--- src/rtl/fetch_unit_if.sv ---
// ----------------------------------------------------------------------------
// fetch_unit_if
//   Bundles every signal the fetch unit exchanges with its neighbours:
//   instruction memory (request/response), the redirect source and the
//   decode stage.
//
//   Signal summary (direction as seen from the fetch unit, modport master):
//     imem_req_valid   out  1   fetch request to instruction memory
//     imem_req_addr    out  32  word-aligned byte address of the request
//     imem_req_ready   in   1   memory accepts the request this cycle
//     imem_resp_valid  in   1   response data valid this cycle
//     imem_resp_data   in   32  fetched instruction word
//     redirect_valid   in   1   taken branch/jump, refetch from redirect_pc
//     redirect_pc      in   32  redirect target address
//     id_ready         in   1   decode consumes the output slot this cycle
//     if_valid         out  1   output slot holds a valid instruction
//     if_instr         out  32  instruction in the output slot
//     if_pc            out  32  address of if_instr
//     if_opcode        out  7   if_instr[6:0] for the control unit
//
//   The slave modport is the mirror image, used by the environment.
// ----------------------------------------------------------------------------
interface fetch_unit_if;
    logic        imem_req_valid;
    logic [31:0] imem_req_addr;
    logic        imem_req_ready;
    logic        imem_resp_valid;
    logic [31:0] imem_resp_data;
    logic        redirect_valid;
    logic [31:0] redirect_pc;
    logic        id_ready;
    logic        if_valid;
    logic [31:0] if_instr;
    logic [31:0] if_pc;
    logic [6:0]  if_opcode;

    modport master (
        output imem_req_valid,
        output imem_req_addr,
        input  imem_req_ready,
        input  imem_resp_valid,
        input  imem_resp_data,
        input  redirect_valid,
        input  redirect_pc,
        input  id_ready,
        output if_valid,
        output if_instr,
        output if_pc,
        output if_opcode
    );

    modport slave (
        input  imem_req_valid,
        input  imem_req_addr,
        output imem_req_ready,
        output imem_resp_valid,
        output imem_resp_data,
        output redirect_valid,
        output redirect_pc,
        output id_ready,
        input  if_valid,
        input  if_instr,
        input  if_pc,
        input  if_opcode
    );
endinterface

--- src/rtl/fetch_unit.sv ---
// ----------------------------------------------------------------------------
// fetch_unit
//   Instruction fetch stage. Keeps a pc register, issues at most one
//   instruction-memory request at a time, and places each returned word in a
//   one-entry output slot for the decode stage. Redirects flush the slot and
//   restart fetching at the (word-aligned) target; a response belonging to a
//   request issued before a redirect is dropped via the discard flag.
//
//   Ports:
//     clk   in   sole clock, rising edge
//     rst   in   synchronous, active-high reset
//     bus   fetch_unit_if.master -- memory, redirect and decode signals
//
//   Parameter:
//     RESET_PC   first fetch address after reset (must be word aligned)
//
//   FSM states:
//     state  | meaning
//     -------+------------------------------------------------------------
//     S_REQ  | no request outstanding; present pc to memory when the slot
//            | is empty or being drained this cycle
//     S_WAIT | one request outstanding; waiting for imem_resp_valid
// ----------------------------------------------------------------------------
module fetch_unit #(
    parameter logic [31:0] RESET_PC = 32'h0000_0000
) (
    input  logic         clk,
    input  logic         rst,
    fetch_unit_if.master bus
);

    typedef enum logic {
        S_REQ  = 1'b0,
        S_WAIT = 1'b1
    } state_t;

    state_t      state_q, state_d;
    logic [31:0] pc_q, pc_d;
    logic        discard_q, discard_d;
    logic        if_valid_q, if_valid_d;
    logic [31:0] if_instr_q, if_instr_d;
    logic [31:0] if_pc_q, if_pc_d;

    logic        req_valid;
    logic        req_fire;
    logic        resp_take;

    // A new request is only allowed when the slot will have room for its
    // response: either it is empty or decode drains it this very cycle.
    assign req_valid = (state_q == S_REQ) && (!if_valid_q || bus.id_ready);
    assign req_fire  = req_valid && bus.imem_req_ready;

    // Responses are only meaningful while a request is outstanding.
    assign resp_take = (state_q == S_WAIT) && bus.imem_resp_valid;

    assign bus.imem_req_valid = req_valid;
    assign bus.imem_req_addr  = pc_q;
    assign bus.if_valid       = if_valid_q;
    assign bus.if_instr       = if_instr_q;
    assign bus.if_pc          = if_pc_q;
    assign bus.if_opcode      = if_instr_q[6:0];

    always_ff @(posedge clk) begin
        if (rst) begin
            state_q    <= S_REQ;
            pc_q       <= RESET_PC;
            discard_q  <= 1'b0;
            if_valid_q <= 1'b0;
            if_instr_q <= 32'h0000_0000;
            if_pc_q    <= 32'h0000_0000;
        end else begin
            state_q    <= state_d;
            pc_q       <= pc_d;
            discard_q  <= discard_d;
            if_valid_q <= if_valid_d;
            if_instr_q <= if_instr_d;
            if_pc_q    <= if_pc_d;
        end
    end

    always_comb begin
        state_d    = state_q;
        pc_d       = pc_q;
        discard_d  = discard_q;
        if_valid_d = if_valid_q;
        if_instr_d = if_instr_q;
        if_pc_d    = if_pc_q;

        if (bus.redirect_valid) begin
            // Redirect wins over everything else this cycle. The slot is
            // flushed even if decode is stalled; if_instr/if_pc keep their
            // stale values and are qualified by if_valid downstream.
            pc_d       = bus.redirect_pc & 32'hFFFF_FFFC;
            if_valid_d = 1'b0;
            case (state_q)
                S_REQ: begin
                    // A request handshaking now fetches the old path, so
                    // its response must be thrown away.
                    if (req_fire) begin
                        state_d   = S_WAIT;
                        discard_d = 1'b1;
                    end else begin
                        discard_d = 1'b0;
                    end
                end
                S_WAIT: begin
                    if (bus.imem_resp_valid) begin
                        state_d   = S_REQ;
                        discard_d = 1'b0;
                    end else begin
                        discard_d = 1'b1;
                    end
                end
                default: state_d = S_REQ;
            endcase
        end else begin
            if (if_valid_q && bus.id_ready) begin
                if_valid_d = 1'b0;
            end

            case (state_q)
                S_REQ: begin
                    if (req_fire) begin
                        state_d = S_WAIT;
                    end
                end
                S_WAIT: begin
                    if (resp_take) begin
                        state_d = S_REQ;
                        if (discard_q) begin
                            discard_d = 1'b0;
                        end else begin
                            // The request was only issued with room in the
                            // slot, so loading here never overwrites an
                            // unconsumed instruction.
                            if_valid_d = 1'b1;
                            if_instr_d = bus.imem_resp_data;
                            if_pc_d    = pc_q;
                            pc_d       = pc_q + 32'd4;
                        end
                    end
                end
                default: state_d = S_REQ;
            endcase
        end
    end

endmodule

--- src/flat_wrapper.sv ---
// flat-port wrapper written by rule: the top's interface ports become plain ports
module fetch_unit_flat 
#(
    parameter logic [31:0] RESET_PC = 32'h0000_0000
)
  (clk, rst, bus_imem_req_valid, bus_imem_req_addr, bus_imem_req_ready, bus_imem_resp_valid, bus_imem_resp_data, bus_redirect_valid, bus_redirect_pc, bus_id_ready, bus_if_valid, bus_if_instr, bus_if_pc, bus_if_opcode);
  fetch_unit_if bus_i ();
  input  logic clk;
  input  logic rst;
  output wire logic [$bits(bus_i.imem_req_valid)-1:0] bus_imem_req_valid;
  output wire logic [$bits(bus_i.imem_req_addr)-1:0] bus_imem_req_addr;
  input wire logic [$bits(bus_i.imem_req_ready)-1:0] bus_imem_req_ready;
  input wire logic [$bits(bus_i.imem_resp_valid)-1:0] bus_imem_resp_valid;
  input wire logic [$bits(bus_i.imem_resp_data)-1:0] bus_imem_resp_data;
  input wire logic [$bits(bus_i.redirect_valid)-1:0] bus_redirect_valid;
  input wire logic [$bits(bus_i.redirect_pc)-1:0] bus_redirect_pc;
  input wire logic [$bits(bus_i.id_ready)-1:0] bus_id_ready;
  output wire logic [$bits(bus_i.if_valid)-1:0] bus_if_valid;
  output wire logic [$bits(bus_i.if_instr)-1:0] bus_if_instr;
  output wire logic [$bits(bus_i.if_pc)-1:0] bus_if_pc;
  output wire logic [$bits(bus_i.if_opcode)-1:0] bus_if_opcode;
  assign bus_imem_req_valid = bus_i.imem_req_valid;
  assign bus_imem_req_addr = bus_i.imem_req_addr;
  assign bus_i.imem_req_ready = bus_imem_req_ready;
  assign bus_i.imem_resp_valid = bus_imem_resp_valid;
  assign bus_i.imem_resp_data = bus_imem_resp_data;
  assign bus_i.redirect_valid = bus_redirect_valid;
  assign bus_i.redirect_pc = bus_redirect_pc;
  assign bus_i.id_ready = bus_id_ready;
  assign bus_if_valid = bus_i.if_valid;
  assign bus_if_instr = bus_i.if_instr;
  assign bus_if_pc = bus_i.if_pc;
  assign bus_if_opcode = bus_i.if_opcode;
  fetch_unit #(.RESET_PC(RESET_PC)) u_core (.clk(clk), .rst(rst), .bus(bus_i));
endmodule
--- config.mk ---
export PLATFORM = ihp-sg13g2
export DESIGN_NAME = fetch_unit_flat
export DESIGN_NICKNAME = d
export VERILOG_FILES = /design/src/rtl/fetch_unit_if.sv /design/src/rtl/fetch_unit.sv /design/src/flat_wrapper.sv
export SDC_FILE = /design/constraint.sdc
export NUM_CORES = 1
export LEC_CHECK = 0
export BUFFER_PORTS_ARGS = -buffer_cell sg13g2_buf_2
export CAP_MARGIN = 25
export CORE_MARGIN = 30
export CORE_UTILIZATION = 47
export CTS_BUF_LIST = sg13g2_buf_4
export DETAILED_ROUTE_END_ITERATION = 10
export GPL_TIMING_DRIVEN = 0
export PLACE_DENSITY = 0.77
export SYNTH_ARGS = -nofsm -noshare
export SYNTH_HDL_FRONTEND = slang
export SYNTH_SLANG_ARGS = --single-unit
--- constraint.sdc ---
create_clock -name clk -period 1.4 [get_ports clk]
set_clock_uncertainty 0.15 [all_clocks]
set_input_delay 0.35 -clock clk [delete_from_list [all_inputs] [get_ports clk]]
set_output_delay 0.35 -clock clk [all_outputs]
set_load 0.1 [all_outputs]
==> results of run 1 <==
cell usage after synthesis:
cell type	number	share of area
and3_1	2	0.0030
nor3_2	2	0.0039
or4_1	1	0.0017
and4_1	1	0.0017
dfrbpq_1	95	0.56
tiehi	1	0.00087
nor4_1	6	0.0078
nand2b_1	1	0.0011
mux2_1	2	0.0043
a21oi_1	86	0.093
xor2_1	19	0.033
nand2_1	156	0.14
and2_1	5	0.0054
a221oi_1	1	0.0017
or3_2	1	0.0017
nand3b_1	1	0.0015
nor2b_1	5	0.0054
a21oi_2	1	0.0017
nand4_1	11	0.014
o21ai_1	16	0.017
nor4_2	1	0.0026
nand3_1	11	0.012
buf_8	1	0.0028
buf_1	45	0.039
tielo	1	0.00087
nor3_1	12	0.013
nor2_1	14	0.012
buf_2	4	0.0043
xnor2_1	7	0.012
buf_4	1	0.0017
inv_1	9	0.0059
final cells by class:
type,count,area share
tie cells,99,0.0612
repair buffers,221,0.183
clock inverters,14,0.00649
clock buffers,17,0.0210
multi-input cells,362,0.285
inverters,9,0.00417
flip-flops and latches,95,0.401
plain buffers,51,0.0390
path summary, 6_finish.rpt:
check | from | to | slack (ps) | cells past startpoint
max | u_core.bus.imem_req_addr[2] | u_core.bus.imem_req_addr[19] | -30 | 7
min | bus_imem_resp_data[11] | u_core.bus.if_instr[11] | 80 | 3
max reg2reg | u_core.bus.imem_req_addr[2] | u_core.bus.imem_req_addr[19] | -30 | 7
min reg2reg | u_core.bus.if_instr[11] | u_core.bus.if_instr[11] | 150 | 2
cell families after synthesis:
logic type	after synthesis	share of synthesized area
multiplexers	2	0.00435
AND/OR/NAND/NOR	230	0.223
XOR/XNOR	26	0.0452
AO/OA/AOI/OAI	104	0.114
flip-flops	95	0.557
other	2	0.00174
buffers and inverters	60	0.0539
worst max-delay path, cell delays in order, from the launching register on:
cell and delay (ps):
dfrbpq_2 200, nand4_1 120, buf_2 120, nor4_2 210, buf_2 150, nand4_1 120
xor2_1 130, a21oi_1 100
sequential cells by signal, summed over array words and instances (netlist names):
signal and count:
u_core.bus.if_instr 32, u_core.bus.if_pc 30, u_core.bus.if_valid 1, u_core.bus.imem_req_addr 30, u_core.discard_q 1, u_core.state_q 1
metal layers:
layer	vias up	routed length, um
Metal1	2371	-
Metal2	2032	11500
Metal3	100	10600
Metal4	2	678
Metal5	-	14
where the power goes:
group	internal [W]	switching, W	total, W
Sequential	0.00377	0.0000520	0.00382
Combinational	0.000198	0.000532	0.000730
Clock	0.000475	0.000642	0.00112
Total	0.00444	0.00123	0.00567
per-stage QoR:
step                worst slack, ps  utilization  total power [W]
finish                        -28.7        0.667          0.00567
global placement               -300        0.606          0.00453
global route                   -117        0.667          0.00584
detailed placement             -610        0.619          0.00456
CTS                           -54.7        0.651          0.00568
floorplan                      -174            -          0.00435
repair_timing:
action / CTS / global route
endpoints found under the setup margin: 85 / 79
gates cloned: 0 / 0
pin swaps: 10 / 9
setup buffers: 14 / 9
resized for setup: 27 / 37
==> results.txt, run 1 <==
first-pass GRT wire length -> 33.0 mm
Power Dens Cells -> 483 nW/um^2
Req. time, crit path -> 1420 ps
clk buf depth -> 2
Post-Synthesis Cells -> 519
Die Width -> 193 um
Area Growth Syn to Fin -> 40.6%
Multi-input gate area -> 3340 um^2
tap cells -> 0
Root Buffer -> buf_4
Seq. cell area -> 4700 um^2
most common cell after layout, fill and taps aside -> buf_2
placement-stage cell area -> 10,900 um^2
Worst setup SP type -> flop
CP Class -> flop to flop
CTS Hold Buffers Added -> 0
htree depth -> 4
Global Route Metal4 Usage -> 0.00397
largest net degree at the start of global routing -> 17
fmax -> 700 MHz
VDD IR-drop max -> 0.0153 V
DRT Pass-1 Iters -> 4
failing checks -> fanout limit, setup timing
worst rel slew slack -> 0.905
post-route setup slack -> -28.7 ps
share of layout cells above drive strength 1 -> 0.304
final wirelength -> 22.8 mm
P_leak -> 431 nW
placed instance count -> 815
Pins Over Slew Limit -> 0
die footprint -> 37,400 um^2
FP Rows -> 35
drt drc -> 0
Yosys Warn Count -> 1
GR Layer Usage Metal2 -> 0.192
drt wl/cell -> 26.2 um
# IOs -> 175
Worst-Skew Late Latency -> 290 ps
final instance area -> 11,700 um^2
Max Cap Viol -> 0
minimum clock period -> 1430 ps
Ant. Diodes -> 0
CTS tree -> done
most frequent cells in the layout -> 174 x buf_2, 153 x nand2_1, 95 x tiehi, 84 x a21oi_1, 74 x buf_1
final setup violation count -> 6
initial core utilization -> 0.475
Post-Syn Area -> 8350 um^2
sequential area share after synthesis -> 0.557
syn_area_per_cell -> 16.1 um^2
final hold violations -> 0
Post-Route Setup TNS -> -94.2 ps
worst hold path type -> primary input to flop
Vias -> 4,505
final hold slack -> 75.7 ps
period utilization -> 1.02
status -> finished with violations
fillcell total -> 894
Nets -> 926
total grt overflow -> 0
flops & latches, synth -> 95
unrepaired setup endpoints after global routing -> true
clock buffer count from CTS -> 17
hpwl dp -> 18.5 mm
gr usage total -> 0.0802
Critical Path AT -> 1440 ps
vias in the first global route -> 4,520
Final ANT Viol Nets -> 0
Die Ht -> 193 um
Clock Pin Slew Worst Setup and Hold Paths -> 60 ps
Non-Filler Instances -> 868
CP Max Fanout -> 3
I/O Buffers -> 166
Distinct cells, synth -> 31
max-fanout violation count -> 1
Metal3 Usage GRT -> 0.132
Core Area -> 17,600 um^2
Worst-Margin Slew -> 237 ps
CTS Sinks -> 95
GRT Max-Usage Layer -> Metal2
Detailed Route Iter0 Violations -> 182
routed vias/inst -> 5.19
GP Congestion -> 0.595
initial antenna violation count -> 0
Crit. End Element -> flop
Power figures use the tool's default switching activity.
==> run 2: changes to the inputs <==
--- a/config.mk
+++ b/config.mk
@@ -5,6 +5,7 @@
 export SDC_FILE = /design/constraint.sdc
 export NUM_CORES = 1
 export LEC_CHECK = 0
+export ABC_AREA = 1
 export BUFFER_PORTS_ARGS = -buffer_cell sg13g2_buf_2
 export CAP_MARGIN = 25
 export CORE_MARGIN = 30
@@ -12,7 +13,8 @@
 export CTS_BUF_LIST = sg13g2_buf_4
 export DETAILED_ROUTE_END_ITERATION = 10
 export GPL_TIMING_DRIVEN = 0
-export PLACE_DENSITY = 0.77
+export MAX_ROUTING_LAYER = Metal4
+export PLACE_DENSITY_LB_ADDON = 0.08
 export SYNTH_ARGS = -nofsm -noshare
 export SYNTH_HDL_FRONTEND = slang
 export SYNTH_SLANG_ARGS = --single-unit
==> run 2 against run 1 <==
The flow still finishes with violations (fanout limit, setup timing). Critical path depth increased by 10. Wire length increased by 5.5%. Utilization grew 1.4 points. Cell count rose by 2.0%. Cell area down 2.3%. Register-to-register slack worse by 880 ps. Critical path type unchanged.
==> results.txt, run 2 <==
status -> finished with violations
failing checks -> fanout limit, setup timing
Post-Synthesis Cells -> 515
Ant. Diodes -> 0
Die Width -> 191 um
worst reg2reg endpoint -> u_core.bus.imem_req_addr[31]
hpwl dp -> 19.5 mm
post-route setup slack -> -910 ps
Post-Syn Area -> 8110 um^2
die footprint -> 36,600 um^2
worst r2r src -> u_core.bus.imem_req_addr[3]
startpoint of the worst hold path -> bus_imem_resp_data[22]
drt wl/cell -> 27.2 um
Worst Hold End -> u_core.bus.if_instr[22]
unrepaired setup endpoints after global routing -> true
Hold Path Depth -> 3
critical path's top delay family -> simple AND/OR/NAND/NOR gates
CP Max Fanout -> 3
clk buf depth -> 2
FP Rows -> 34
total grt overflow -> 0
Die Ht -> 191 um
VDD IR-drop max -> 0.00723 V
gr usage total -> 0.122
DRT Pass-1 Iters -> 5
most frequent cells in the layout -> 181 x buf_2, 95 x tiehi, 93 x buf_1, 92 x a21oi_1, 89 x dfrbpq_1
placement-stage cell area -> 10,600 um^2
GP Congestion -> 0.734
Root Buffer -> buf_4
Distinct cells, synth -> 23
Reg2Reg Setup Slack -> -910 ps
flops & latches, synth -> 95
final wirelength -> 24.0 mm
initial core utilization -> 0.481
Detailed Route Iter0 Violations -> 218
Worst-Skew Late Latency -> 290 ps
share of layout cells above drive strength 1 -> 0.292
fmax -> 433 MHz
Critical Path AT -> 2330 ps
minimum clock period -> 2310 ps
routed vias/inst -> 5.27
largest area contributor in the netlist -> dfrbpq_1
Area Growth Syn to Fin -> 41.5%
Seq. cell area -> 4660 um^2
period utilization -> 1.65
Power Dens Cells -> 515 nW/um^2
tap cells -> 0
vias in the first global route -> 4,836
max reg flops -> 32
CP bufs+invs -> 2
Final ANT Viol Nets -> 0
Synth top area share -> 0.574
max incr delay on CP -> 200 ps
Pins Over Slew Limit -> 0
drt drc -> 0
Multi-input gate area -> 2750 um^2
CTS Sinks -> 95
# IOs -> 175
wire length on Metal3 -> 10.4 mm
htree depth -> 4
Req. time, crit path -> 1420 ps
final instance area -> 11,500 um^2
largest net degree at the start of global routing -> 17
Metal4 wire length -> 779 um
wl on Metal2 -> 12.8 mm
Yosys Warn Count -> 1
syn_area_per_cell -> 15.7 um^2
dpl ws -> -1390 ps
Nets -> 943
I/O Buffers -> 166
CTS tree -> done
synth cell count leaders -> 95 x dfrbpq_1, 94 x a21oi_1, 83 x inv_1
sequential area share after synthesis -> 0.574
Worst-Margin Slew -> 235 ps
most common cell in the netlist -> dfrbpq_1
Clock Pin Slew Worst Setup and Hold Paths -> 60 ps
worst hold path type -> primary input to flop
final setup violation count -> 21
P_leak -> 395 nW
clock buffer count from CTS -> 17
Reg2Reg Depth -> 17
worst rel slew slack -> 0.906
Vias -> 4,666
initial antenna violation count -> 0
Max Cap Viol -> 0
uppermost layer routed -> Metal4
fillcell total -> 870
Worst setup SP type -> flop
top post-synthesis cells by area -> dfrbpq_1 57%, a21oi_1 11%, o21ai_1 6.8%
Crit. End Element -> flop
final hold violations -> 0
crit path cell chain -> nand2_2 -> nor3_2 -> nand4_1 -> nor3_2 -> nand4_1 -> buf_2 -> nor3_2 -> nand4_1 -> nor3_2 -> nand4_1 -> nor3_2 -> nand4_1 -> buf_2 -> nand2_2 -> nand2_2 -> nand2_1 -> a21oi_1
first-pass GRT wire length -> 35.7 mm
ys flop type -> dfrbpq_1
max-fanout violation count -> 1
Core Area -> 16,800 um^2
most common cell after layout, fill and taps aside -> buf_2
CP Class -> flop to flop
Crit-path slowest cell -> dfrbpq_2
==> run 2: cell type report <==
class	count	area share
buffer	44	0.0296
inverter	83	0.0430
clock inverter	14	0.00664
timing repair buffer	242	0.191
tie	99	0.0626
multi-input combinational	291	0.239
clock buffer	17	0.0215
sequential	95	0.407
==> run 2: through the flow <==
step / power [W] / hold slack, ps / TNS [ps] / utilization / instances
after floorplan: 0.00455 / 141 / -12820 / - / 612
after global placement: 0.00478 / 125 / -30130 / 0.614 / 778
after detailed placement: 0.00482 / 129 / -44490 / 0.628 / 809
after CTS: 0.00591 / 91.9 / -17340 / 0.682 / 905
after global routing: 0.00609 / 79.1 / -14400 / 0.681 / 885
final: 0.00591 / 108 / -11240 / 0.681 / 885
==> run 2: power breakdown <==
part	total [W]	internal, W	switching [W]
registers	0.00386	0.00381	0.0000580
logic	0.000937	0.000221	0.000715
clock network	0.00111	0.000475	0.000636
total	0.00591	0.00450	0.00141
==> run 2: how the worst max path moves through the flow <==
| stage | slack [ps] | start | to | cells past startpoint |
|---|---|---|---|---|
| CTS | -1040 | u_core.bus.imem_req_addr[3] | u_core.bus.imem_req_addr[31] | 16 |
| finish | -910 | u_core.bus.imem_req_addr[3] | u_core.bus.imem_req_addr[31] | 17 |
| floorplan | -1080 | u_core.bus.imem_req_addr[2] | u_core.bus.imem_req_addr[31] | 15 |
| global route | -1110 | u_core.bus.imem_req_addr[4] | u_core.bus.imem_req_addr[31] | 17 |
| detailed placement | -1390 | u_core.bus.imem_req_addr[2] | u_core.bus.imem_req_addr[31] | 15 |
| global placement | -1280 | u_core.bus.imem_req_addr[2] | u_core.bus.imem_req_addr[30] | 15 |
==> run 2: timing repair <==
item,in CTS,in global routing
endpoints found under the setup margin,86,74
hold buffers,0,0
pin swaps,22,23
cloned,0,0
hold endpoints to repair,0,0
resized for setup,42,35
setup buffers,150,22
==> run 2: cell families after synthesis <==
logic type,Yosys count,synth area share
AND/OR/NAND/NOR,106,0.114
AO/OA/AOI/OAI,184,0.213
XOR/XNOR,1,0.00179
buffers and inverters,127,0.0954
other,2,0.00179
flip-flops,95,0.574
==> run 2: worst reg2reg max path, stage delays in order, from the launching register on <==
cell and delay, ps:
dfrbpq_2 200, nand2_2 70, nor3_2 90, nand4_1 170
nor3_2 140, nand4_1 110, buf_2 110, nor3_2 90
nand4_1 170, nor3_2 110, nand4_1 190, nor3_2 140
nand4_1 150, buf_2 130, nand2_2 40, nand2_2 60
nand2_1 40, a21oi_1 60
==> run 2: layer usage <==
metal / vias to the layer above / global-route usage
Metal1: 2420 / -
Metal2: 2136 / 0.227
Metal3: 110 / 0.134
Metal4: 0 / 0.00121
Metal5: - / -
==> run 3: changes to the inputs <==
--- a/config.mk
+++ b/config.mk
@@ -13,8 +13,10 @@
 export CTS_BUF_LIST = sg13g2_buf_4
 export DETAILED_ROUTE_END_ITERATION = 10
 export GPL_TIMING_DRIVEN = 0
+export HOLD_SLACK_MARGIN = 0.03
 export MAX_ROUTING_LAYER = Metal4
 export PLACE_DENSITY_LB_ADDON = 0.08
+export RECOVER_POWER = 50
 export SYNTH_ARGS = -nofsm -noshare
 export SYNTH_HDL_FRONTEND = slang
 export SYNTH_SLANG_ARGS = --single-unit
==> run 3 against run 2 <==
The flow still finishes with violations (fanout limit, setup timing). Sequential power is essentially flat. Non-clock buffer count is the same. Fmax grew 0.68%. Critical path depth is the same. Largest cell class unchanged. Global-route usage is the same. Clock-buffer cell count is the same. Critical path type unchanged. Worst hold slack gained 1.4 ps. Power is essentially flat.
==> results.txt, run 3 (same netlist as run 2, synthesis figures left out) <==
period utilization -> 1.64
Final ANT Viol Nets -> 0
final hold slack -> 109 ps
failing checks -> fanout limit, setup timing
CTS Hold Buffers Added -> 0
# IOs -> 175
fillcell total -> 874
Critical Path AT -> 2310 ps
status -> finished with violations
Ant. Diodes -> 0
drt wl/cell -> 27.1 um
final wirelength -> 24.0 mm
die footprint -> 36,600 um^2
max-fanout violation count -> 1
P_leak -> 395 nW
unrepaired setup endpoints after global routing -> true
Nets -> 943
CTS tree -> done
max incr delay on CP -> 200 ps
Area Growth Syn to Fin -> 41.3%
htree depth -> 4
fmax -> 436 MHz
gr usage total -> 0.122
FP Rows -> 34
final setup violation count -> 47
Root Buffer -> buf_4
Clock Pin Slew Worst Setup and Hold Paths -> 60 ps
DRT Pass-1 Iters -> 4
Crit-path slowest cell -> dfrbpq_2
Req. time, crit path -> 1420 ps
most frequent cells in the layout -> 180 x buf_2, 95 x buf_1, 95 x tiehi, 92 x a21oi_1, 89 x dfrbpq_1
max reg flops -> 32
CP Class -> flop to flop
Crit. End Element -> flop
GP Congestion -> 0.734
Power Dens Cells -> 516 nW/um^2
crit path cell chain -> nand2_2 -> nor3_2 -> nand4_1 -> nor3_2 -> nand4_1 -> buf_2 -> nor3_2 -> nand4_1 -> nor3_2 -> nand4_1 -> nor3_2 -> nand4_1 -> buf_2 -> nand2_2 -> nand2_2 -> nand2_1 -> a21oi_1
drt drc -> 0
VDD IR-drop max -> 0.00726 V
Die Width -> 191 um
minimum clock period -> 2290 ps
routed vias/inst -> 5.27
largest net degree at the start of global routing -> 17
share of layout cells above drive strength 1 -> 0.286
Pins Over Slew Limit -> 0
vias in the first global route -> 4,836
CP Max Fanout -> 3
hpwl dp -> 19.5 mm
worst hold path type -> primary input to flop
first-pass GRT wire length -> 35.7 mm
total grt overflow -> 0
Worst-Skew Late Latency -> 290 ps
critical path's top delay family -> simple AND/OR/NAND/NOR gates
Worst-Margin Slew -> 234 ps
Pwr Total -> 0.00591 W
I/O Buffers -> 166
initial core utilization -> 0.481
initial antenna violation count -> 0
most common cell after layout, fill and taps aside -> buf_2
Core Area -> 16,800 um^2
Die Ht -> 191 um
worst rel slew slack -> 0.907
Max Cap Viol -> 0
tap cells -> 0
Vias -> 4,664
Detailed Route Iter0 Violations -> 205
CTS Sinks -> 95
post-route setup slack -> -895 ps
CP bufs+invs -> 2
clk buf depth -> 2
final hold violations -> 0
clock buffer count from CTS -> 17
Worst setup SP type -> flop
## run 3: worst paths after layout
kind	from	to	slack, ps	cells past startpoint
worst max-delay path	u_core.bus.imem_req_addr[3]	u_core.bus.imem_req_addr[31]	-890	17
worst min-delay path	bus_imem_resp_data[22]	u_core.bus.if_instr[22]	110	3
worst max register to register	u_core.bus.imem_req_addr[3]	u_core.bus.imem_req_addr[31]	-890	17
worst min register to register	u_core.bus.if_instr[30]	u_core.bus.if_instr[30]	140	2
## run 3: report_power, final
| group | internal, W | switching, W | total, W |
|---|---|---|---|
| sequential | 0.00381 | 0.0000580 | 0.00386 |
| combinational | 0.000220 | 0.000714 | 0.000935 |
| clock | 0.000475 | 0.000634 | 0.00111 |
| total | 0.00450 | 0.00141 | 0.00591 |
## run 3: worst reg2reg max path, stage by stage (launching register included)
cell	delay (ps)
dfrbpq_2	200
nand2_2	70
nor3_2	90
nand4_1	160
nor3_2	130
nand4_1	110
buf_2	110
nor3_2	90
nand4_1	170
nor3_2	120
nand4_1	190
nor3_2	140
nand4_1	140
buf_2	130
nand2_2	40
nand2_2	60
nand2_1	40
a21oi_1	60
## run 3: what timing repair did
item | 4_1_cts | 5_1_grt
pin swaps | 22 | 23
resized for setup | 42 | 35
setup endpoints to repair | 86 | 74
setup buffers | 150 | 22
## run 3: per-layer routing
metal | up-vias | track usage | wire length [um]
Metal3 | 116 | 0.134 | 10400
Metal2 | 2125 | 0.227 | 12900
Metal5 | - | - | 0
Metal4 | 0 | 0.00121 | 691
Metal1 | 2423 | - | -
## run 3: metrics by stage
step           area [um^2]  TNS (ps)  setup WS (ps)  instances   util
4_1_cts              11500    -17340          -1040        905  0.682
2_1_floorplan         8840    -12820          -1080        612      -
3_3_place_gp         10300    -30130          -1280        778  0.614
6_report             11500    -12870           -895        885  0.680
3_5_place_dp         10600    -44490          -1390        809  0.628
5_1_grt              11500    -20500          -1110        885  0.680
## run 3: layout make-up
cell class,count,area (um^2),share of cell area
Buffer,44,337,0.0295
Clock buffer,17,247,0.0215
Clock inverter,14,76.2,0.00665
Inverter,83,492,0.0429
Multi-Input combinational cell,291,2740,0.239
Sequential cell,95,4660,0.407
Tie cell,99,719,0.0627
Timing Repair Buffer,242,2180,0.190
